## src/rtl/lif_sched_pkg.sv

```systemverilog
// -----------------------------------------------------------------------------
// lif_sched_pkg
// Shared definitions for the time-multiplexed LIF neuron scheduler:
//   - lif_state_e : sweep controller states
//   - DEF_*       : default parameter values for the scheduler and update rule
//   - idx_width() : bits needed to index n items (minimum 1)
// -----------------------------------------------------------------------------
package lif_sched_pkg;

    typedef enum logic [2:0] {
        ST_IDLE    = 3'd0,
        ST_CAPTURE = 3'd1,
        ST_READ    = 3'd2,
        ST_WRITE   = 3'd3,
        ST_DONE    = 3'd4
    } lif_state_e;

    localparam int DEF_N_NEURONS  = 32'sd4;
    localparam int DEF_W          = 32'sd8;
    localparam int DEF_THRESHOLD  = 32'sd200;
    localparam int DEF_LEAK_SHIFT = 32'sd3;
    localparam int DEF_REFRAC     = 32'sd2;

    // Smallest width that can hold values 0..n-1; never below one bit so that
    // degenerate sizes still produce legal vectors.
    function automatic int idx_width(input int n);
        int w;
        w = 32'sd1;
        while ((32'sd1 << w) < n) begin
            w = w + 32'sd1;
        end
        return w;
    endfunction

endpackage

```

## src/rtl/lif_neuron_scheduler_update.sv

```systemverilog
// -----------------------------------------------------------------------------
// lif_update
// Purely combinational leaky-integrate-and-fire rule for one neuron.
//   i_v      : stored membrane potential
//   i_i      : synaptic current for this sweep
//   i_refrac : remaining refractory sweeps
//   o_v      : new membrane potential
//   o_refrac : new refractory count
//   o_spike  : neuron fires this sweep
// -----------------------------------------------------------------------------
module lif_update
    import lif_sched_pkg::*;
#(
    parameter int W          = DEF_W,
    parameter int THRESHOLD  = DEF_THRESHOLD,
    parameter int LEAK_SHIFT = DEF_LEAK_SHIFT,
    parameter int REFRAC     = DEF_REFRAC,
    parameter int RW         = idx_width(DEF_REFRAC + 32'sd1)
)(
    input  logic [W-1:0]  i_v,
    input  logic [W-1:0]  i_i,
    input  logic [RW-1:0] i_refrac,
    output logic [W-1:0]  o_v,
    output logic [RW-1:0] o_refrac,
    output logic          o_spike
);

    localparam logic [W:0]    THRESH_EXT  = (W+1)'(THRESHOLD);
    localparam logic [RW-1:0] REFRAC_LOAD = RW'(REFRAC);

    logic [W-1:0] w_leak;
    logic [W:0]   w_sum;
    logic [W-1:0] w_sat;

    // Leak, integrate and saturate; one extra bit catches V - leak + I overflow.
    always_comb begin
        w_leak = i_v >> LEAK_SHIFT;
        w_sum  = {1'b0, i_v} - {1'b0, w_leak} + {1'b0, i_i};
        if (w_sum[W]) begin
            w_sat = {W{1'b1}};
        end else begin
            w_sat = w_sum[W-1:0];
        end
    end

    // Refractory neurons are clamped to zero and ignore input; otherwise fire
    // on the saturated sum reaching threshold.
    always_comb begin
        o_v      = w_sat;
        o_refrac = {RW{1'b0}};
        o_spike  = 1'b0;
        if (i_refrac != {RW{1'b0}}) begin
            o_v      = {W{1'b0}};
            o_refrac = i_refrac - RW'(1);
            o_spike  = 1'b0;
        end else if ({1'b0, w_sat} >= THRESH_EXT) begin
            o_v      = {W{1'b0}};
            o_refrac = REFRAC_LOAD;
            o_spike  = 1'b1;
        end else begin
            o_v      = w_sat;
            o_refrac = {RW{1'b0}};
            o_spike  = 1'b0;
        end
    end

endmodule

```

## src/rtl/lif_neuron_scheduler.sv

```systemverilog
// -----------------------------------------------------------------------------
// lif_neuron_scheduler
// Shares one LIF update datapath across N_NEURONS virtual neurons. Each
// accepted tick runs one sweep: capture the synaptic bus, then READ/WRITE each
// neuron in index order, then publish the spike vector.
//   clk, reset  : clock, synchronous active-high reset
//   tick_valid  : sweep request; tick_ready is high only in IDLE
//   i_syn_bus   : synaptic currents, neuron k at [k*W +: W]
//   v_valid     : one-cycle strobe with v_idx / v_mem_out per neuron update
//   spike_vec   : spikes of the last completed sweep
//   sweep_done  : one-cycle pulse when spike_vec is refreshed
//   overrun     : sticky, a tick arrived while a sweep was in progress
// -----------------------------------------------------------------------------
module lif_neuron_scheduler
    import lif_sched_pkg::*;
#(
    parameter int N_NEURONS  = DEF_N_NEURONS,
    parameter int W          = DEF_W,
    parameter int THRESHOLD  = DEF_THRESHOLD,
    parameter int LEAK_SHIFT = DEF_LEAK_SHIFT,
    parameter int REFRAC     = DEF_REFRAC
)(
    input  logic                           clk,
    input  logic                           reset,
    input  logic                           tick_valid,
    output logic                           tick_ready,
    input  logic [N_NEURONS*W-1:0]         i_syn_bus,
    output logic                           v_valid,
    output logic [idx_width(N_NEURONS)-1:0] v_idx,
    output logic [W-1:0]                   v_mem_out,
    output logic [N_NEURONS-1:0]           spike_vec,
    output logic                           sweep_done,
    output logic                           overrun
);

    localparam int IDX_W = idx_width(N_NEURONS);
    localparam int RW    = idx_width(REFRAC + 32'sd1);
    localparam logic [IDX_W-1:0] LAST_IDX = IDX_W'(N_NEURONS - 32'sd1);

    lif_state_e         r_state;
    lif_state_e         w_state_next;
    logic [IDX_W-1:0]   r_idx;

    logic [W-1:0]       r_syn    [N_NEURONS];
    logic [W-1:0]       r_v_mem  [N_NEURONS];
    logic [RW-1:0]      r_refrac [N_NEURONS];

    logic [W-1:0]       r_rd_v;
    logic [W-1:0]       r_rd_i;
    logic [RW-1:0]      r_rd_refrac;

    logic [N_NEURONS-1:0] r_shadow;
    logic [N_NEURONS-1:0] r_spike_vec;
    logic                 r_sweep_done;
    logic                 r_v_valid;
    logic [IDX_W-1:0]     r_v_idx;
    logic [W-1:0]         r_v_mem_out;
    logic                 r_overrun;

    logic [W-1:0]       w_new_v;
    logic [RW-1:0]      w_new_refrac;
    logic               w_spike;

    lif_update #(
        .W          (W),
        .THRESHOLD  (THRESHOLD),
        .LEAK_SHIFT (LEAK_SHIFT),
        .REFRAC     (REFRAC),
        .RW         (RW)
    ) u_update (
        .i_v      (r_rd_v),
        .i_i      (r_rd_i),
        .i_refrac (r_rd_refrac),
        .o_v      (w_new_v),
        .o_refrac (w_new_refrac),
        .o_spike  (w_spike)
    );

    // Sweep sequencing: capture, alternate READ/WRITE per neuron, then publish.
    always_comb begin
        w_state_next = r_state;
        case (r_state)
            ST_IDLE: begin
                if (tick_valid) begin
                    w_state_next = ST_CAPTURE;
                end else begin
                    w_state_next = ST_IDLE;
                end
            end
            ST_CAPTURE: w_state_next = ST_READ;
            ST_READ:    w_state_next = ST_WRITE;
            ST_WRITE: begin
                if (r_idx == LAST_IDX) begin
                    w_state_next = ST_DONE;
                end else begin
                    w_state_next = ST_READ;
                end
            end
            ST_DONE:    w_state_next = ST_IDLE;
            default:    w_state_next = ST_IDLE;
        endcase
    end

    // State, neuron storage, datapath pipeline registers and registered outputs.
    always_ff @(posedge clk) begin
        if (reset) begin
            r_state      <= ST_IDLE;
            r_idx        <= {IDX_W{1'b0}};
            r_rd_v       <= {W{1'b0}};
            r_rd_i       <= {W{1'b0}};
            r_rd_refrac  <= {RW{1'b0}};
            r_shadow     <= {N_NEURONS{1'b0}};
            r_spike_vec  <= {N_NEURONS{1'b0}};
            r_sweep_done <= 1'b0;
            r_v_valid    <= 1'b0;
            r_v_idx      <= {IDX_W{1'b0}};
            r_v_mem_out  <= {W{1'b0}};
            r_overrun    <= 1'b0;
            for (int k = 0; k < N_NEURONS; k++) begin
                r_syn[k]    <= {W{1'b0}};
                r_v_mem[k]  <= {W{1'b0}};
                r_refrac[k] <= {RW{1'b0}};
            end
        end else begin
            r_state      <= w_state_next;
            r_v_valid    <= 1'b0;
            r_sweep_done <= 1'b0;
            // Ticks are not queued; a busy request only leaves a sticky mark.
            if (tick_valid && (r_state != ST_IDLE)) begin
                r_overrun <= 1'b1;
            end else begin
                r_overrun <= r_overrun;
            end
            case (r_state)
                ST_IDLE: begin
                    r_idx <= {IDX_W{1'b0}};
                end
                ST_CAPTURE: begin
                    // Freeze the bus so later input changes cannot leak into this sweep.
                    for (int k = 0; k < N_NEURONS; k++) begin
                        r_syn[k] <= i_syn_bus[k*W +: W];
                    end
                    r_shadow <= {N_NEURONS{1'b0}};
                    r_idx    <= {IDX_W{1'b0}};
                end
                ST_READ: begin
                    r_rd_v      <= r_v_mem[r_idx];
                    r_rd_i      <= r_syn[r_idx];
                    r_rd_refrac <= r_refrac[r_idx];
                end
                ST_WRITE: begin
                    r_v_mem[r_idx]  <= w_new_v;
                    r_refrac[r_idx] <= w_new_refrac;
                    r_shadow[r_idx] <= w_spike;
                    r_v_valid       <= 1'b1;
                    r_v_idx         <= r_idx;
                    r_v_mem_out     <= w_new_v;
                    if (r_idx != LAST_IDX) begin
                        r_idx <= r_idx + IDX_W'(1);
                    end else begin
                        r_idx <= r_idx;
                    end
                end
                ST_DONE: begin
                    // Spikes become visible together, only once the sweep is complete.
                    r_spike_vec  <= r_shadow;
                    r_sweep_done <= 1'b1;
                end
                default: begin
                    r_idx <= {IDX_W{1'b0}};
                end
            endcase
        end
    end

    assign tick_ready = (r_state == ST_IDLE);
    assign v_valid    = r_v_valid;
    assign v_idx      = r_v_idx;
    assign v_mem_out  = r_v_mem_out;
    assign spike_vec  = r_spike_vec;
    assign sweep_done = r_sweep_done;
    assign overrun    = r_overrun;

endmodule
```

## config.mk

```make
export PLATFORM = ihp-sg13g2
export DESIGN_NAME = lif_neuron_scheduler
export DESIGN_NICKNAME = d
export VERILOG_FILES = /design/src/rtl/lif_sched_pkg.sv /design/src/rtl/lif_neuron_scheduler_update.sv /design/src/rtl/lif_neuron_scheduler.sv
export SDC_FILE = /design/constraint.sdc
export NUM_CORES = 1
export LEC_CHECK = 0
export ABC_AREA = 1
export BUFFER_PORTS_ARGS = -buffer_cell sg13g2_buf_4
export CELL_PAD_IN_SITES_DETAIL_PLACEMENT = 1
export CELL_PAD_IN_SITES_GLOBAL_PLACEMENT = 1
export CORE_MARGIN = 25
export CORE_UTILIZATION = 45
export DETAILED_ROUTE_END_ITERATION = 12
export GPL_TIMING_DRIVEN = 0
export PLACE_DENSITY = 0.83
export SLEW_MARGIN = 20
export SYNTH_ARGS = -nofsm -noshare
export SYNTH_HDL_FRONTEND = slang
export SYNTH_SLANG_ARGS = --single-unit
```

## constraint.sdc

```tcl
create_clock -name clk -period 2.3 [get_ports clk]
set_input_delay 0.46 -clock clk [delete_from_list [all_inputs] [get_ports clk]]
set_output_delay 0.46 -clock clk [all_outputs]
set_load 0.02 [all_outputs]
```

## ihp-sg13g2_excerpts/config.mk

```make
# Some lines of ihp-sg13g2/config.mk
# A value set with ?= is a default, which the design's own settings replace.
export DONT_USE_CELLS += \
sg13g2_lgcp_1 \
sg13g2_sighold \
sg13g2_slgcp_1 \
sg13g2_dfrbp_2
export CORE_MARGIN ?= 17.5
export PLACE_DENSITY ?= 0.65
export MIN_ROUTING_LAYER    ?= Metal2
export MAX_ROUTING_LAYER    ?= Metal5
```

## ihp-sg13g2_excerpts/tech.lef

```lef
# Some lines of ihp-sg13g2/lef/sg13g2_tech.lef
LAYER Metal2
  TYPE ROUTING ;
  DIRECTION VERTICAL ;
  PITCH 0.48 ;
  WIDTH 0.20 ;
END Metal2
LAYER Metal3
  TYPE ROUTING ;
  DIRECTION HORIZONTAL ;
  PITCH 0.42 ;
  WIDTH 0.20 ;
END Metal3
LAYER Metal4
  TYPE ROUTING ;
  DIRECTION VERTICAL ;
  PITCH 0.48 ;
  WIDTH 0.20 ;
END Metal4
LAYER Metal5
  TYPE ROUTING ;
  DIRECTION HORIZONTAL ;
  PITCH 0.42 ;
  WIDTH 0.20 ;
END Metal5
# Some lines of ihp-sg13g2/lef/sg13g2_stdcell.lef
SITE CoreSite
  CLASS CORE ;
  SIZE 0.48 BY 3.78 ;
END CoreSite
```

## ihp-sg13g2_excerpts/setRC.tcl

```tcl
# Some lines of ihp-sg13g2/setRC.tcl
# kohm/um and pF/um, for estimates until the routed wires are extracted.
set_layer_rc -layer Metal2 -resistance 2.53519E-03 -capacitance 1.69121E-04
set_layer_rc -layer Metal3 -resistance 1.54329E-03 -capacitance 1.82832E-04
set_layer_rc -layer Metal4 -resistance 6.31424E-04 -capacitance 1.66454E-04
set_layer_rc -layer Metal5 -resistance 6.84051E-04 -capacitance 8.57431E-05
set_wire_rc -signal -resistance 2.07259E-03 -capacitance 1.73072E-04
set_wire_rc -clock -resistance 2.48603E-03 -capacitance 1.44812E-04
```

## ihp-sg13g2_excerpts/cells.lib

```liberty
/* Parts of the Liberty data used for synthesis and timing (excerpt, values as in the source). It
   holds, for a selection of cell families, the type with the most instances after synthesis of the
   first run. It also covers part of the worst setup path after layout of the first run. Delay
   tables are given for some arcs of that path. Other cells, attributes and tables are omitted. */
/* ihp-sg13g2/lib/sg13g2_stdcell_typ_1p20V_25C.lib */
library (sg13g2_stdcell_typ_1p20V_25C) {
  delay_model : table_lookup;
  capacitive_load_unit (1,pf);
  leakage_power_unit : "1pW";
  time_unit : "1ns";
  voltage_unit : "1V";
  nom_temperature : 25;
  nom_voltage : 1.2;
  operating_conditions (sg13g2_stdcell_typ_1p20V_25C) {
    process : 1;
    temperature : 25;
    voltage : 1.2;
  }
  lu_table_template (TIMING_DELAY_7x7ds1) {
    variable_1 : input_net_transition;
    variable_2 : total_output_net_capacitance;
  }
  cell (sg13g2_buf_8) {
    area : 23.5872;
    pin (X) {
      direction : "output";
      function : "A";
      timing () {
        related_pin : "A";
        timing_sense : positive_unate;
        timing_type : combinational;
        cell_rise (TIMING_DELAY_7x7ds1) {
          index_1 ("0.0186, 0.0966, 0.174, 0.3294, 0.6408, 1.263, 2.5074");
          index_2 ("0.001, 0.1872, 0.312, 0.5184, 0.864, 1.44, 2.4");
          values ( \
            "0.0558704, 0.128711, 0.172578, 0.244419, 0.365035, 0.565099, 0.898737", \
            "0.0936785, 0.167695, 0.211413, 0.283443, 0.403843, 0.604508, 0.938082", \
            "0.118276, 0.194256, 0.23788, 0.309986, 0.430223, 0.630608, 0.964049", \
            "0.153844, 0.234287, 0.277558, 0.348997, 0.468887, 0.668695, 1.00243", \
            "0.202884, 0.292883, 0.335451, 0.406911, 0.526009, 0.725633, 1.05896", \
            "0.269509, 0.377137, 0.419155, 0.489546, 0.608051, 0.806617, 1.13888", \
            "0.359444, 0.487487, 0.536873, 0.606497, 0.725066, 0.923544, 1.25452" \
          );
        }
      }
    }
    pin (A) {
      direction : "input";
      capacitance : 0.00856578;
      rise_capacitance : 0.00870885;
      fall_capacitance : 0.00842272;
    }
  }
  cell (sg13g2_dfrbpq_1) {
    area : 48.9888;
    cell_leakage_power : 510.516;
    pin (Q) {
      direction : "output";
      function : "IQ";
    }
    pin (CLK) {
      direction : "input";
      capacitance : 0.00276968;
      rise_capacitance : 0.00296935;
      fall_capacitance : 0.00253673;
    }
    pin (D) {
      direction : "input";
      capacitance : 0.00141962;
      rise_capacitance : 0.00140953;
      fall_capacitance : 0.00142972;
    }
    pin (RESET_B) {
      direction : "input";
      capacitance : 0.00508666;
      rise_capacitance : 0.00509659;
      fall_capacitance : 0.00507838;
    }
    ff (IQ,IQN) {
      clear : "RESET_B'";
      clocked_on : "CLK";
      next_state : "D";
    }
  }
  cell (sg13g2_inv_1) {
    area : 5.4432;
    cell_leakage_power : 63.0032;
    pin (Y) {
      direction : "output";
      function : "!(A)";
    }
    pin (A) {
      direction : "input";
      capacitance : 0.00286745;
      rise_capacitance : 0.0029192;
      fall_capacitance : 0.00281571;
    }
  }
  cell (sg13g2_inv_4) {
    area : 10.8864;
    pin (Y) {
      direction : "output";
      function : "!(A)";
      timing () {
        related_pin : "A";
        timing_sense : negative_unate;
        timing_type : combinational;
        cell_rise (TIMING_DELAY_7x7ds1) {
          index_1 ("0.0186, 0.0966, 0.174, 0.3294, 0.6408, 1.263, 2.5074");
          index_2 ("0.001, 0.0936, 0.156, 0.2592, 0.432, 0.72, 1.2");
          values ( \
            "0.01671, 0.0844096, 0.127816, 0.19952, 0.319393, 0.519524, 0.852236", \
            "0.031066, 0.126824, 0.17191, 0.243966, 0.363921, 0.563875, 0.897199", \
            "0.0379709, 0.16034, 0.210845, 0.285806, 0.406411, 0.6062, 0.939507", \
            "0.0459545, 0.212193, 0.275806, 0.363018, 0.491678, 0.694287, 1.02737", \
            "0.0547583, 0.287164, 0.373185, 0.487323, 0.642389, 0.864387, 1.20605", \
            "0.0626853, 0.384039, 0.507319, 0.662527, 0.868879, 1.14411, 1.53181", \
            "0.0663318, 0.503964, 0.678712, 0.903827, 1.19042, 1.56368, 2.05668" \
          );
        }
      }
    }
    pin (A) {
      direction : "input";
      capacitance : 0.0112211;
      rise_capacitance : 0.0114223;
      fall_capacitance : 0.0110198;
    }
  }
  cell (sg13g2_nand2_1) {
    area : 7.2576;
    cell_leakage_power : 81.2456;
    pin (Y) {
      direction : "output";
      function : "!(A*B)";
    }
    pin (A) {
      direction : "input";
      capacitance : 0.00288593;
      rise_capacitance : 0.00292764;
      fall_capacitance : 0.00284422;
    }
    pin (B) {
      direction : "input";
      capacitance : 0.00297812;
      rise_capacitance : 0.00309603;
      fall_capacitance : 0.0028602;
    }
  }
  cell (sg13g2_nand2_2) {
    area : 10.8864;
    pin (Y) {
      direction : "output";
      function : "!(A*B)";
      timing () {
        related_pin : "B";
        timing_sense : negative_unate;
        timing_type : combinational;
        cell_fall (TIMING_DELAY_7x7ds1) {
          index_1 ("0.0186, 0.0966, 0.174, 0.3294, 0.6408, 1.263, 2.5074");
          index_2 ("0.001, 0.0468, 0.078, 0.1296, 0.216, 0.36, 0.6");
          values ( \
            "0.0335398, 0.133185, 0.199677, 0.309473, 0.493418, 0.799786, 1.31017", \
            "0.0573555, 0.170153, 0.237361, 0.347459, 0.53152, 0.838136, 1.34871", \
            "0.0707263, 0.201703, 0.271956, 0.383336, 0.567648, 0.874229, 1.38559", \
            "0.0874377, 0.253501, 0.332187, 0.450887, 0.638709, 0.946017, 1.45676", \
            "0.109149, 0.33448, 0.431088, 0.567201, 0.771483, 1.08904, 1.60204", \
            "0.141235, 0.454795, 0.580609, 0.752435, 0.993675, 1.34648, 1.8855", \
            "0.190172, 0.620193, 0.797667, 1.02807, 1.33693, 1.76615, 2.37824" \
          );
        }
      }
    }
    pin (A) {
      direction : "input";
      capacitance : 0.00559162;
      rise_capacitance : 0.00568422;
      fall_capacitance : 0.00549903;
    }
    pin (B) {
      direction : "input";
      capacitance : 0.00571313;
      rise_capacitance : 0.00595231;
      fall_capacitance : 0.00547395;
    }
  }
  cell (sg13g2_nor2_1) {
    area : 7.2576;
    cell_leakage_power : 82.9235;
    pin (Y) {
      direction : "output";
      function : "!(A+B)";
    }
    pin (A) {
      direction : "input";
      capacitance : 0.00304068;
      rise_capacitance : 0.00301218;
      fall_capacitance : 0.00306918;
    }
    pin (B) {
      direction : "input";
      capacitance : 0.00291906;
      rise_capacitance : 0.00299277;
      fall_capacitance : 0.00284534;
    }
  }
  cell (sg13g2_o21ai_1) {
    area : 9.072;
    cell_leakage_power : 126.64;
    pin (Y) {
      direction : "output";
      function : "!((A1+A2)*B1)";
    }
    pin (A1) {
      direction : "input";
      capacitance : 0.00337155;
      rise_capacitance : 0.00346418;
      fall_capacitance : 0.00327892;
    }
    pin (A2) {
      direction : "input";
      capacitance : 0.0033406;
      rise_capacitance : 0.00352754;
      fall_capacitance : 0.00315366;
    }
    pin (B1) {
      direction : "input";
      capacitance : 0.00320963;
      rise_capacitance : 0.00329962;
      fall_capacitance : 0.00311964;
    }
  }
}
```

Word-level counts from Yosys, hierarchy flattened:

Memory sizes are Yosys's and may differ from the RTL's. A register that Yosys moved wholly into a read port is not among the register bits.
Index checks and enable logic that the tools add are counted.

* memory bits (writable): 72
* memories: 3
* register bits after elaboration: 26
* word-level logic and storage cells: 76
* bits of input ports: 35

Memory list
* r_syn: depth 4, width 8, read ports 1, clocked after memory_dff 1, write ports 4, RTL line lif_neuron_scheduler.sv:44 `logic [W-1:0] r_syn [N_NEURONS];`
* r_v_mem: depth 4, width 8, read ports 1, clocked after memory_dff 1, write ports 4, RTL line lif_neuron_scheduler.sv:45 `logic [W-1:0] r_v_mem [N_NEURONS];`
* r_refrac: depth 4, width 2, read ports 1, clocked after memory_dff 1, write ports 4, RTL line lif_neuron_scheduler.sv:46 `logic [RW-1:0] r_refrac [N_NEURONS];`

* add/sub/neg operators: 4
* eq/ne operators: 7
* reduce and logical (&&, ||, !) cells: 10
* multiplexer cells: 35
* bitwise gates (word level): 5
* order comparisons: 3

Operators with widths (number)
* $mux 8: 8
* $mux 1: 15
* $mux 2: 6
* $pmux 3 s4: 1
* $add 9x8->9: 1
* $sub 8x5->9: 1
* $ge 8x8->1 const B: 1
* $pmux 4 s2: 1
* $reduce_or 8->1: 1
* $eq 3x2->1 const B: 2
* $bwmux 4: 1
* $ne 2x2->1 const B: 2
* $or 1x1->1: 4
* $pmux 2 s2: 1
* $reduce_bool 2->1: 2
* $reduce_or 2->1: 2
* $eq 3x1->1 const B: 1
* $eq 3x3->1 const B: 1
* $logic_not 3->1: 1
* $lt 2x3->1 const B: 1
* $mux 3: 1
* $reduce_bool 3->1: 1
* $add 2x1->2 const B: 1
* $demux 1 s2: 1
* 6 further kinds: 7

Longest topological paths before layout:

Gate-level depths: netlist of the first run.

* depth after elaboration: 8
* gate-level depth with buffers: 23
* depth with buffers taken out: 23

Cells and area by module:

Synthesis of the first run repeated with hierarchy kept, for this count alone.

* cell total of the unflattened synthesis: 694
* area, all modules: 10470.9 sq um

By module, submodules not included
* lif_neuron_scheduler: cells each 597, times used 1, area each 9520.2 sq um
* lif_update: cells each 97, times used 1, area each 950.7 sq um

Least setup slack after synthesis of the first run:

No wires, ideal clock.

* path kind: register -> register
* start point: register r_rd_v[4], read port of r_v_mem
* end point: memory r_refrac[3][1] in the netlist's numbering
* library setup time: 119 ps
* stages on the path, launching flop included: 22
* data required time: 2181 ps
* arrival: 1820 ps
* setup slack: 361 ps
* path through: dfrbpq_1 > xnor2_1 > nand2_1 > o21ai_1 > xor2_1 > o21ai_1 > nand2_2 > nand2_2 > nand2_2 > nand2_2 > nand2_2 > nand2_2 > nand3_1 > nand2_1 > nand2_2 > nand2_1 > nor2b_2 > nor2_2 > nand2_2 > o21ai_1 > nand2_1 > nand2_1

RTL lines
* start, declared: RTL line lif_neuron_scheduler.sv:48 `logic [W-1:0] r_rd_v;`
* end, declared: RTL line lif_neuron_scheduler.sv:46

The excerpt's cells in the synthesized netlist of the first run:

Instances and area
* nand2_1: number 119, total area 863.7 sq um
* dfrbpq_1: number 116, total area 5682.7 sq um
* inv_1: number 104, total area 566.1 sq um
* o21ai_1: number 93, total area 843.7 sq um
* nor2_1: number 68, total area 493.5 sq um
* nand2_2: number 9, total area 98.0 sq um
* inv_4: number 1, total area 10.9 sq um
* types not in the excerpt (20): number 163, total area 1729.0 sq um
* total: number 673, total area 10287.5 sq um

Cell delays on the worst setup path of the routed design of the first run:

With extracted wires. A load is pins plus wire; the timer also models wire resistance, so a delay can differ from the table's value at that load.

* path kind: register -> register
* clock arrival at the launching flip-flop: 0.3678 ns

Arcs
* dfrbpq_2: pins CLK->Q, transitions rise->rise, input wire delay 0.0000 ns, input slew 0.0246 ns, fanout 5, output load 0.0311 pF, arc delay 0.2173 ns
* xnor2_1: pins B->Y, transitions rise->rise, input wire delay 0.0006 ns, input slew 0.0741 ns, fanout 2, output load 0.0107 pF, arc delay 0.1274 ns
* buf_1: pins A->X, transitions rise->rise, input wire delay 0.0001 ns, input slew 0.1193 ns, fanout 1, output load 0.0038 pF, arc delay 0.0972 ns
* nand2_1: pins A->Y, transitions rise->fall, input wire delay 0.0000 ns, input slew 0.0290 ns, fanout 1, output load 0.0087 pF, arc delay 0.0662 ns
* o21ai_1: pins B1->Y, transitions fall->rise, input wire delay 0.0002 ns, input slew 0.0678 ns, fanout 2, output load 0.0109 pF, arc delay 0.0810 ns
* xor2_1: pins B->X, transitions rise->rise, input wire delay 0.0001 ns, input slew 0.1408 ns, fanout 2, output load 0.0170 pF, arc delay 0.2115 ns
* nand2_2: pins B->Y, transitions rise->fall, input wire delay 0.0002 ns, input slew 0.1683 ns, fanout 1, output load 0.0142 pF, arc delay 0.1069 ns
* nand2_2: pins A->Y, transitions fall->rise, input wire delay 0.0003 ns, input slew 0.0711 ns, fanout 2, output load 0.0146 pF, arc delay 0.0574 ns
* nand2_2: pins A->Y, transitions rise->fall, input wire delay 0.0002 ns, input slew 0.0500 ns, fanout 1, output load 0.0071 pF, arc delay 0.0506 ns
* nand2_2: pins A->Y, transitions fall->rise, input wire delay 0.0000 ns, input slew 0.0476 ns, fanout 2, output load 0.0133 pF, arc delay 0.0474 ns
* nand2_2: pins A->Y, transitions rise->fall, input wire delay 0.0001 ns, input slew 0.0498 ns, fanout 1, output load 0.0082 pF, arc delay 0.0531 ns
* nand2_2: pins A->Y, transitions fall->rise, input wire delay 0.0001 ns, input slew 0.0520 ns, fanout 3, output load 0.0188 pF, arc delay 0.0580 ns
* nand3_1: pins A->Y, transitions rise->fall, input wire delay 0.0003 ns, input slew 0.0611 ns, fanout 1, output load 0.0040 pF, arc delay 0.0767 ns
* nand2_1: pins A->Y, transitions fall->rise, input wire delay 0.0000 ns, input slew 0.0672 ns, fanout 1, output load 0.0068 pF, arc delay 0.0558 ns
* nand2_2: pins B->Y, transitions rise->fall, input wire delay 0.0001 ns, input slew 0.0474 ns, fanout 3, output load 0.0210 pF, arc delay 0.0878 ns
* inv_4: pins A->Y, transitions fall->rise, input wire delay 0.0002 ns, input slew 0.0741 ns, fanout 7, output load 0.0380 pF, arc delay 0.0617 ns
* a21oi_2: pins B1->Y, transitions rise->fall, input wire delay 0.0001 ns, input slew 0.0539 ns, fanout 1, output load 0.0085 pF, arc delay 0.0396 ns
* nor2_2: pins A->Y, transitions fall->rise, input wire delay 0.0001 ns, input slew 0.0545 ns, fanout 3, output load 0.0263 pF, arc delay 0.1287 ns
* buf_8: pins A->X, transitions rise->rise, input wire delay 0.0005 ns, input slew 0.1230 ns, fanout 8, output load 0.0726 pF, arc delay 0.1298 ns
* nand2_2: pins A->Y, transitions rise->fall, input wire delay 0.0026 ns, input slew 0.0514 ns, fanout 2, output load 0.0086 pF, arc delay 0.0547 ns
* o21ai_1: pins B1->Y, transitions fall->rise, input wire delay 0.0001 ns, input slew 0.0540 ns, fanout 4, output load 0.0221 pF, arc delay 0.1185 ns
* nand2_1: pins A->Y, transitions rise->fall, input wire delay 0.0002 ns, input slew 0.2447 ns, fanout 1, output load 0.0051 pF, arc delay 0.1019 ns
* nand2_1: pins A->Y, transitions fall->rise, input wire delay 0.0000 ns, input slew 0.0759 ns, fanout 1, output load 0.0075 pF, arc delay 0.0613 ns

* arrival: 2.4650 ns
* data required time: 2.5396 ns
* setup slack: 0.0747 ns

==> results of run 1 <==
==> kinds of logic (layout without fill, tap and decap cells) <==
group / Yosys count / after routing / share of synthesized area, %
simple gates: 253 / 253 / 19.9
compound gates: 148 / 148 / 14.0
buf+inv: 132 / 295 / 7.51
flops: 116 / 116 / 55.2
xor+xnor: 23 / 23 / 3.25
other cells: 1 / 116 / 0.0705
==> what timing repair did <==
action,CTS,global route
hold endpoints to repair,0,0
setup endpoints to repair,38,44
resized for setup,4,5
setup buffers,2,17
pin swaps,3,13
==> critical path: stages, from the launching register on <==
cell      delay, ps
dfrbpq_2        220
xnor2_1         130
buf_1           100
nand2_1          70
o21ai_1          80
xor2_1          210
nand2_2         110
nand2_2          60
nand2_2          50
nand2_2          50
nand2_2          50
nand2_2          60
nand3_1          80
nand2_1          60
nand2_2          90
inv_4            60
a21oi_2          40
nor2_2          130
buf_8           130
nand2_2          50
o21ai_1         120
nand2_1         100
nand2_1          60
==> registers in the layout, indices dropped and copies added, names as in the netlist <==
register and count:
sweep_done 1, r_state 3, r_shadow 4, r_rd_v 8
r_idx 2, spike_vec 4, r_refrac 8, r_v_mem 32
r_rd_i 8, overrun 1, v_valid 1, v_mem_out 8
r_syn 32, r_rd_refrac 2, v_idx 2
==> power by group <==
group          switching [W]  internal (W)  total, W
clock network       0.000845       0.00207   0.00292
logic               0.000970      0.000702   0.00167
registers          0.0000489       0.00289   0.00294
==> final cells by class <==
type,instances,share of cell area [%]
Inverter,107,4.24
Clock inverter,12,0.468
Clock buffer,49,10.8
Sequential cell,116,40.8
Buffer,25,1.30
Timing Repair Buffer,102,8.83
Multi-Input combinational cell,424,27.6
Tie cell,116,6.04
==> layout by cell type, fill, tap and decap left out <==
cell and instances:
a21oi_1 33, nor2_2 2, o21ai_1 93, nor3_2 9, inv_1 116, nand2b_1 7
tiehi 116, inv_4 1, xor2_1 13, and2_1 2, nor3_1 5, nand2_2 10
nor2b_1 2, a21o_1 1, buf_1 68, buf_4 52, nor4_1 7, nor2_1 68
nand3_1 20, inv_2 2, buf_16 16, dfrbpq_1 114, a22oi_1 4, a21oi_2 2
xnor2_1 10, nor2b_2 2, buf_8 40, dfrbpq_2 2, a221oi_1 15, or2_1 1
nand2_1 118
==> layer usage <==
layer	global-route usage, %	vias to the layer above	routed length (µm)
Metal1	-	2703	-
Metal2	23.2	2547	14900
Metal3	13.7	163	11200
Metal4	0.166	0	1420
Metal5	0	-	0
==> worst paths after layout <==
kind | startpoint | end | slack, ps | depth (start not counted)
setup / recovery | r_rd_v[5]$_SDFFE_PP0P_ | r_refrac[0][1]$_SDFFCE_PN0P_ | 70 | 22
setup reg to reg | r_rd_v[5]$_SDFFE_PP0P_ | r_refrac[0][1]$_SDFFCE_PN0P_ | 70 | 22
hold / removal | i_syn_bus[21] | r_syn[2][5]$_SDFFCE_PN0P_ | 260 | 3
hold reg to reg | spike_vec[1]$_SDFFE_PP0P_ | spike_vec[1]$_SDFFE_PP0P_ | 290 | 2
==> through the flow <==
stage               power (W)  TNS (ps)
floorplan             0.00375         0
global placement      0.00408         0
detailed placement    0.00416     -2060
CTS                   0.00713         0
global route          0.00776      -785
finish                0.00753         0
==> results.json, run 1 <==
{
  "vias_per_cell": 5.69,
  "maxSlewViolCount": 0,
  "crit_fanout": 8,
  "drt_iter0_drc": 329,
  "fin_crit_ps": 2230,
  "final_nets": 976,
  "rows": 39,
  "die_x_um": 201,
  "vias": 5413,
  "htree_levels": 5,
  "setup_violations": 0,
  "yosys_warnings": 1,
  "syn2layout_area_growth_pct": 35.6,
  "tapCellCount": 0,
  "antenna_found_initial": 0,
  "p_leak_nw": 497,
  "finalNonFillerCells": 951,
  "cts_hold_buf": 0,
  "ant_nets": 0,
  "netlist_area_um2": 10300,
  "start_util_pct": 46.3,
  "clock_latency_ps": 370,
  "synth-seq-cells": 116,
  "required_ps": 2540,
  "avgSynthCellArea_um2": 15.3,
  "fill_cells": 1512,
  "detailed_place_hpwl_um": 19400,
  "grt_start_max_net_pins": 17,
  "multiInputGateArea_um2": 3840,
  "design_area_um2": 13900,
  "gp_congestion": 0.511,
  "violations": "fanout limit",
  "status": "finished with violations",
  "fmax_mhz": 449,
  "root_buffer": "buf_8",
  "portBuffers": 52,
  "period_share_pct": 96.8,
  "cts_tree": "done",
  "synth.area.top_cells": "dfrbpq_1 55%, nand2_1 8.4%, o21ai_1 8.2%",
  "fin_worst_skew_ps": 8.85,
  "cts.clk_slew.worst_paths_ps": 20,
  "seq_area_frac_synth_pct": 55.2,
  "grt_remaining_overflow": 0,
  "wl_per_cell_um": 29.0,
  "cts.sinks": 116,
  "register_area_um2": 5690,
  "wirelength_um": 27600,
  "synth_flop_cell": "dfrbpq_1",
  "core_um2": 22200,
  "n_antenna_cell": 0,
  "post-synth-top-count-cell": "nand2_1",
  "timing.final.ws_setup_ps": 74.7,
  "fp.dieArea_um2": 40500,
  "clockBufferDepth": 3,
  "drv_fanout": 1,
  "firstDrtPassIters": 5,
  "postSynthCellCount": 673,
  "cts_inserted_buffers": 49,
  "synth_cell_types": 27,
  "dpl-instance-area_um2": 12100,
  "synth_top_area_cell": "dfrbpq_1",
  "hold_violations": 0,
  "tightest_slew_ps": 408,
  "synth_commonest_cells": "119 x nand2_1, 116 x dfrbpq_1, 104 x inv_1",
  "netlist.area_leader.share_pct": 55.2,
  "critical_path_class": "reg2reg",
  "cap_violations": 0,
  "crit_path_end_kind": "flip-flop",
  "drive_gt1_share_pct": 14.5,
  "postLayoutCoreUtil_pct": 62.8,
  "relSlewSlack_pct": 83.7,
  "grt_pass1_vias": 5570,
  "hp-class": "in2reg",
  "start_kind": "flip-flop",
  "ir_drop_v": 0.00776,
  "powerDensity_nw_per_um2": 540,
  "cp.arrival_ps": 2460,
  "hold_slack_ps": 260,
  "grt_pass1_wl_um": 40200,
  "io-pin-count": 53,
  "dpl_worst_slack_ps": -170,
  "place_inst": 871,
  "die_height_um": 201,
  "drc_errors": 0,
  "grt_usage_pct": 9.01
}
No activity file was read; power rests on OpenSTA's default activity.
==> run 2: changes to the inputs <==
--- a/config.mk
+++ b/config.mk
@@ -7,13 +7,11 @@
 export LEC_CHECK = 0
 export ABC_AREA = 1
 export BUFFER_PORTS_ARGS = -buffer_cell sg13g2_buf_4
-export CELL_PAD_IN_SITES_DETAIL_PLACEMENT = 1
-export CELL_PAD_IN_SITES_GLOBAL_PLACEMENT = 1
 export CORE_MARGIN = 25
 export CORE_UTILIZATION = 45
 export DETAILED_ROUTE_END_ITERATION = 12
 export GPL_TIMING_DRIVEN = 0
-export PLACE_DENSITY = 0.83
+export PLACE_DENSITY = 0.69
 export SLEW_MARGIN = 20
 export SYNTH_ARGS = -nofsm -noshare
 export SYNTH_HDL_FRONTEND = slang
==> results.json, run 2 (synthesized netlist as in run 1, its figures left out) <==
{
  "detailed_place_hpwl_um": 17600,
  "grt_pass1_vias": 5145,
  "root_buffer": "buf_8",
  "gp_congestion": 0.508,
  "hp-class": "in2reg",
  "fin_worst_skew_ps": 7.61,
  "grt_usage_pct": 7.79,
  "finalNonFillerCells": 936,
  "htree_levels": 5,
  "drv_fanout": 1,
  "drc_errors": 0,
  "critical_path_class": "reg2reg",
  "drive_gt1_share_pct": 14.0,
  "cts.clk_slew.worst_paths_ps": 20,
  "die_height_um": 201,
  "clock_latency_ps": 360,
  "grt_start_max_net_pins": 17,
  "cts.sinks": 116,
  "syn2layout_area_growth_pct": 33.5,
  "worstHoldStart": "i_syn_bus[0]",
  "period_share_pct": 92.0,
  "rsz0062_at_grt": "no",
  "start_kind": "flip-flop",
  "tapCellCount": 0,
  "regToRegSetupSlack_ps": 180,
  "design_area_um2": 13700,
  "die_x_um": 201,
  "vias_per_cell": 5.43,
  "p_leak_nw": 616,
  "required_ps": 2530,
  "crit_fanout": 8,
  "hold_end": "r_syn[0][0]$_SDFFCE_PN0P_",
  "hold_violations": 0,
  "place_inst": 871,
  "reg_top3": "r_syn: 32 flops, r_v_mem: 32 flops",
  "clockBufferDepth": 3,
  "crit_path_end_kind": "flip-flop",
  "fin_crit_ps": 2120,
  "cts_inserted_buffers": 49,
  "relSlewSlack_pct": 83.9,
  "final_common_cell": "nand2_1",
  "startpoint": "r_rd_v[4]$_SDFFE_PP0P_",
  "fp.dieArea_um2": 40500,
  "drt_iter0_drc": 402,
  "status": "finished with violations",
  "reg2reg_depth": 22,
  "antenna_found_initial": 0,
  "core_um2": 22200,
  "cp.arrival_ps": 2350,
  "final_cell_mix": "119 x nand2_1, 116 x inv_1, 116 x tiehi",
  "rows": 39,
  "firstDrtPassIters": 5,
  "wirelength_um": 23000,
  "powerDensity_nw_per_um2": 516,
  "wl_per_cell_um": 24.6,
  "violations": "fanout limit",
  "hold_path_depth": 3,
  "tightest_slew_ps": 404,
  "cts_tree": "done",
  "cap_violations": 0,
  "ant_nets": 0,
  "postLayoutCoreUtil_pct": 61.8,
  "grt_remaining_overflow": 0,
  "start_util_pct": 46.3,
  "vias": 5086,
  "timing.rr.end": "r_refrac[1][1]$_SDFFCE_PN0P_",
  "worstReg2RegStart": "r_rd_v[4]$_SDFFE_PP0P_",
  "maxSlewViolCount": 0,
  "dpl-instance-area_um2": 12100,
  "grt_pass1_wl_um": 35200,
  "setup_violations": 0,
  "n_antenna_cell": 0,
  "ir_drop_v": 0.00758,
  "portBuffers": 52,
  "io-pin-count": 53,
  "fmax_mhz": 473,
  "final_nets": 961
}
## run 2: cell types whose count changed in the layout (fill, tap and decap cells not counted), sizes merged
cell,change
buf,-15
## run 2: cell type report
cell class | count | area [µm²]
buffer | 25 | 181
clock buffer | 49 | 1500
clock inverter | 12 | 65.3
fill | 1161 | 8480
inverter | 107 | 591
multi-input combinational | 424 | 3840
sequential | 116 | 5690
tie | 116 | 842
timing repair buffer | 87 | 1030
## run 2: through the flow
step,TNS [ps],hold WS (ps),total power (W),setup WS (ps)
after floorplan,0,268,0.00375,361
after global placement,0,281,0.00405,61.6
after detailed placement,-1330,284,0.00412,-132
after CTS,0,244,0.00703,46.8
after global routing,0,244,0.00735,2.58
final,0,265,0.00708,185
## run 2: power by group
part,switching (W),total (W),internal [W]
Clock,0.000805,0.00288,0.00207
Combinational,0.000823,0.00127,0.000450
Sequential,0.0000476,0.00293,0.00289
Total,0.00168,0.00708,0.00541
## run 2: worst max path at each step
stage                                   endpoint  slack (ps)  cells past startpoint
floorplan               r_refrac[3][1]$_DFFE_PP_         360                     21
global placement        r_refrac[3][1]$_DFFE_PP_          60                     21
detailed placement  r_refrac[2][1]$_SDFFCE_PN0P_        -130                     22
CTS                 r_refrac[1][1]$_SDFFCE_PN0P_          50                     21
global route        r_refrac[0][1]$_SDFFCE_PN0P_           3                     22
finish              r_refrac[1][1]$_SDFFCE_PN0P_         180                     22
## run 2: timing repair
action                                  CTS  global route
hold buffers                              0             0
setup buffers                             1             3
endpoints found under the setup margin   36            28
endpoints found under the hold margin     0             0
pin swaps                                 1             2
resized for setup                         4             4
## run 2: routing by layer
| metal | global-route usage (%) | part of all wire [%] | wire, µm |
|---|---|---|---|
| Metal5 | 0 | 0 | 0 |
| Metal4 | 0.244 | 4.6 | 1060 |
| Metal3 | 12.0 | 43 | 9880 |
| Metal2 | 19.8 | 52 | 12100 |
## run 2: worst max-delay path: stages, from the launching register on
cell      delay, ps
dfrbpq_2        220
xnor2_1         100
nand2_1          90
o21ai_1          90
xor2_1          120
o21ai_1         140
nand2_2          70
nand2_2          50
nand2_2          50
nand2_2          40
nand2_2          50
nand2_2          50
nand3_1          70
nand2_1          50
nand2_2          90
nand2_1          90
nor2b_2          40
nor2_2           80
buf_8           110
nand2_2          80
o21ai_1         130
nand2_1         110
nand2_1          60
==> run 3: changes to the inputs <==
--- a/config.mk
+++ b/config.mk
@@ -11,7 +11,7 @@
 export CORE_UTILIZATION = 45
 export DETAILED_ROUTE_END_ITERATION = 12
 export GPL_TIMING_DRIVEN = 0
-export PLACE_DENSITY = 0.69
+export PLACE_DENSITY = 0.71
 export SLEW_MARGIN = 20
 export SYNTH_ARGS = -nofsm -noshare
 export SYNTH_HDL_FRONTEND = slang
==> constraint.sdc (replaced) <==
create_clock -name clk -period 1.7 [get_ports clk]
set_input_delay 0.34 -clock clk [delete_from_list [all_inputs] [get_ports clk]]
set_output_delay 0.34 -clock clk [all_outputs]
set_load 0.02 [all_outputs]
==> results.json, run 3 (synthesized netlist as in run 1, its figures left out) <==
{
  "clock_latency_ps": 370,
  "p_sw_share_pct": 24.7,
  "wl_per_cell_um": 23.4,
  "fmax_mhz": 485,
  "vias_per_cell": 5.34,
  "cts_hold_buf": 0,
  "fin_crit_ps": 2060,
  "rows": 39,
  "powerDensity_nw_per_um2": 736,
  "reg_top3": "r_syn: 32 flops, r_v_mem: 32 flops",
  "io-pin-count": 53,
  "drc_errors": 0,
  "maxSlewViolCount": 0,
  "detailed_place_hpwl_um": 16500,
  "drt_iter0_drc": 338,
  "tightest_slew_ps": 317,
  "finalNonFillerCells": 980,
  "final_nets": 1005,
  "fin_worst_skew_ps": 12.5,
  "cp_slowest_cell": "dfrbpq_2",
  "p_sw_w": 0.00261,
  "start_kind": "flip-flop",
  "root_buffer": "buf_8",
  "reg2reg_depth": 23,
  "die_height_um": 201,
  "critPathCapture": "r_refrac[3][1]$_DFFE_PP_",
  "combPwrFrac_pct": 25.5,
  "power.total_w": 0.0106,
  "clkPwrFrac_pct": 36.9,
  "grt_pass1_vias": 5336,
  "cts.sinks": 116,
  "seq_power_share_pct": 37.5,
  "hold_violations": 0,
  "regToRegSetupSlack_ps": -360,
  "portBuffers": 52,
  "final_cell_mix": "116 x tiehi, 115 x inv_1, 113 x dfrbpq_1",
  "cap_violations": 0,
  "cts_tree": "done",
  "crit_path_max_incr_delay_ps": 220,
  "cts.clk_slew.worst_paths_ps": 30,
  "startpoint": "r_rd_v[4]$_SDFFE_PP0P_",
  "vias": 5235,
  "crit_path_end_kind": "flip-flop",
  "fp.dieArea_um2": 40500,
  "syn2layout_area_growth_pct": 39.6,
  "relSlewSlack_pct": 87.4,
  "drv_fanout": 1,
  "status": "finished with violations",
  "die_x_um": 201,
  "violations": "fanout limit, setup timing",
  "timing.final.ws_setup_ps": -361,
  "grt_remaining_overflow": 0,
  "grt_usage_pct": 7.93,
  "timing.rr.end": "r_refrac[3][1]$_DFFE_PP_",
  "setup_violations": 48,
  "clockBufferDepth": 3,
  "hold_slack_ps": 140,
  "drive_gt1_share_pct": 19.3,
  "period_share_pct": 121,
  "p_int_w": 0.00796,
  "rsz0062_at_grt": "yes",
  "wirelength_um": 23000,
  "n_antenna_cell": 0,
  "gp_congestion": 0.497,
  "path_cells": "xnor2_1, nand2_2, o21ai_1, xor2_1, o21ai_1, nand2_2, nand2_2, nand2_2, nand2_2, nand2_2, nand2_2, nand3_1, nand2_1, nand2_2, nand2_2, nor2b_2, nor2_2, buf_8, nand2_2, o21ai_1, buf_1, nand2_1, nand2_1",
  "crit_top_cell": "nand2_2",
  "ir_drop_v": 0.0463,
  "tapCellCount": 0,
  "crit_fanout": 8,
  "p_leak_nw": 589,
  "antenna_found_initial": 0,
  "critical_path_class": "reg2reg",
  "core_um2": 22200,
  "firstDrtPassIters": 4,
  "final_common_cell": "tiehi",
  "grt_pass1_wl_um": 35900,
  "worstReg2RegStart": "r_rd_v[4]$_SDFFE_PP0P_",
  "grt_start_max_net_pins": 17,
  "required_ps": 1950,
  "htree_levels": 5,
  "cts_inserted_buffers": 49,
  "dpl_worst_slack_ps": -610,
  "cp.arrival_ps": 2320,
  "start_util_pct": 46.3,
  "ant_nets": 0,
  "hp-class": "in2reg",
  "place_inst": 871
}
[run 3: cell types whose count changed in the layout (fill, tap and decap cells not counted), sizes merged]
cell,before,now
buf,161,205
[run 3: layout make-up]
class	instances	area (µm²)
tie	116	842
multi-input combinational	424	3990
inverter	107	593
sequential	116	5690
fill	1117	7860
buffer	24	174
clock inverter	12	65.3
clock buffer	49	1500
timing repair buffer	132	1500
[run 3: worst max-delay path: cells and delay by family, from the launching register on]
kind	cells	cell delay, ps
and+or+nand+nor	16	920
AOI/OAI and AO/OA	3	340
xor gates and xnor gates	2	240
buffers and inverters	2	230
DFF	1	220
[run 3: how the worst min path moves through the flow]
stage,cells after the start,from,end
after floorplan,2,r_refrac[2][0]$_SDFFCE_PN0P_,r_refrac[2][0]$_SDFFCE_PN0P_
after global placement,2,spike_vec[3]$_SDFFE_PP0P_,spike_vec[3]$_SDFFE_PP0P_
after detailed placement,2,spike_vec[1]$_SDFFE_PP0P_,spike_vec[1]$_SDFFE_PP0P_
after CTS,3,i_syn_bus[23],r_syn[2][7]$_SDFFCE_PN0P_
after global routing,3,tick_valid,overrun$_SDFFE_PP0P_
final,3,i_syn_bus[18],r_syn[2][2]$_SDFFCE_PN0P_
[run 3: power groups by stage]
stage,sequential (W),clock (W),combinational [W]
after global placement,0.00399,0,0.00154
after floorplan,0.00398,0,0.00110
after global routing,0.00397,0.00407,0.00293
after CTS,0.00396,0.00393,0.00241
final,0.00396,0.00390,0.00270
after detailed placement,0.00399,0,0.00159
[run 3: per-stage QoR]
step | TNS [ps] | area [µm²] | util, %
2_1_floorplan | -3920 | 11100 | -
3_3_place_gp | -18190 | 11900 | 53.5
3_5_place_dp | -25630 | 12100 | 54.5
4_1_cts | -11740 | 14200 | 63.8
5_1_grt | -20510 | 14400 | 64.6
6_report | -14340 | 14400 | 64.6
[run 3: routing by layer]
| metal | track usage (%) | share of wire, % | routed length [µm] | up-vias |
|---|---|---|---|---|
| Metal1 | - | - | - | 2749 |
| Metal2 | 19.7 | 51 | 11700 | 2310 |
| Metal3 | 12.7 | 44 | 10000 | 174 |
| Metal4 | 0.155 | 5.2 | 1190 | 2 |
| Metal5 | 0 | 0.0044 | 1 | - |
[run 3: timing repair]
item / in CTS / in global routing
endpoints found under the setup margin: 52 / 59
pin swaps: 17 / 23
resized for setup: 35 / 23
setup buffers: 41 / 17
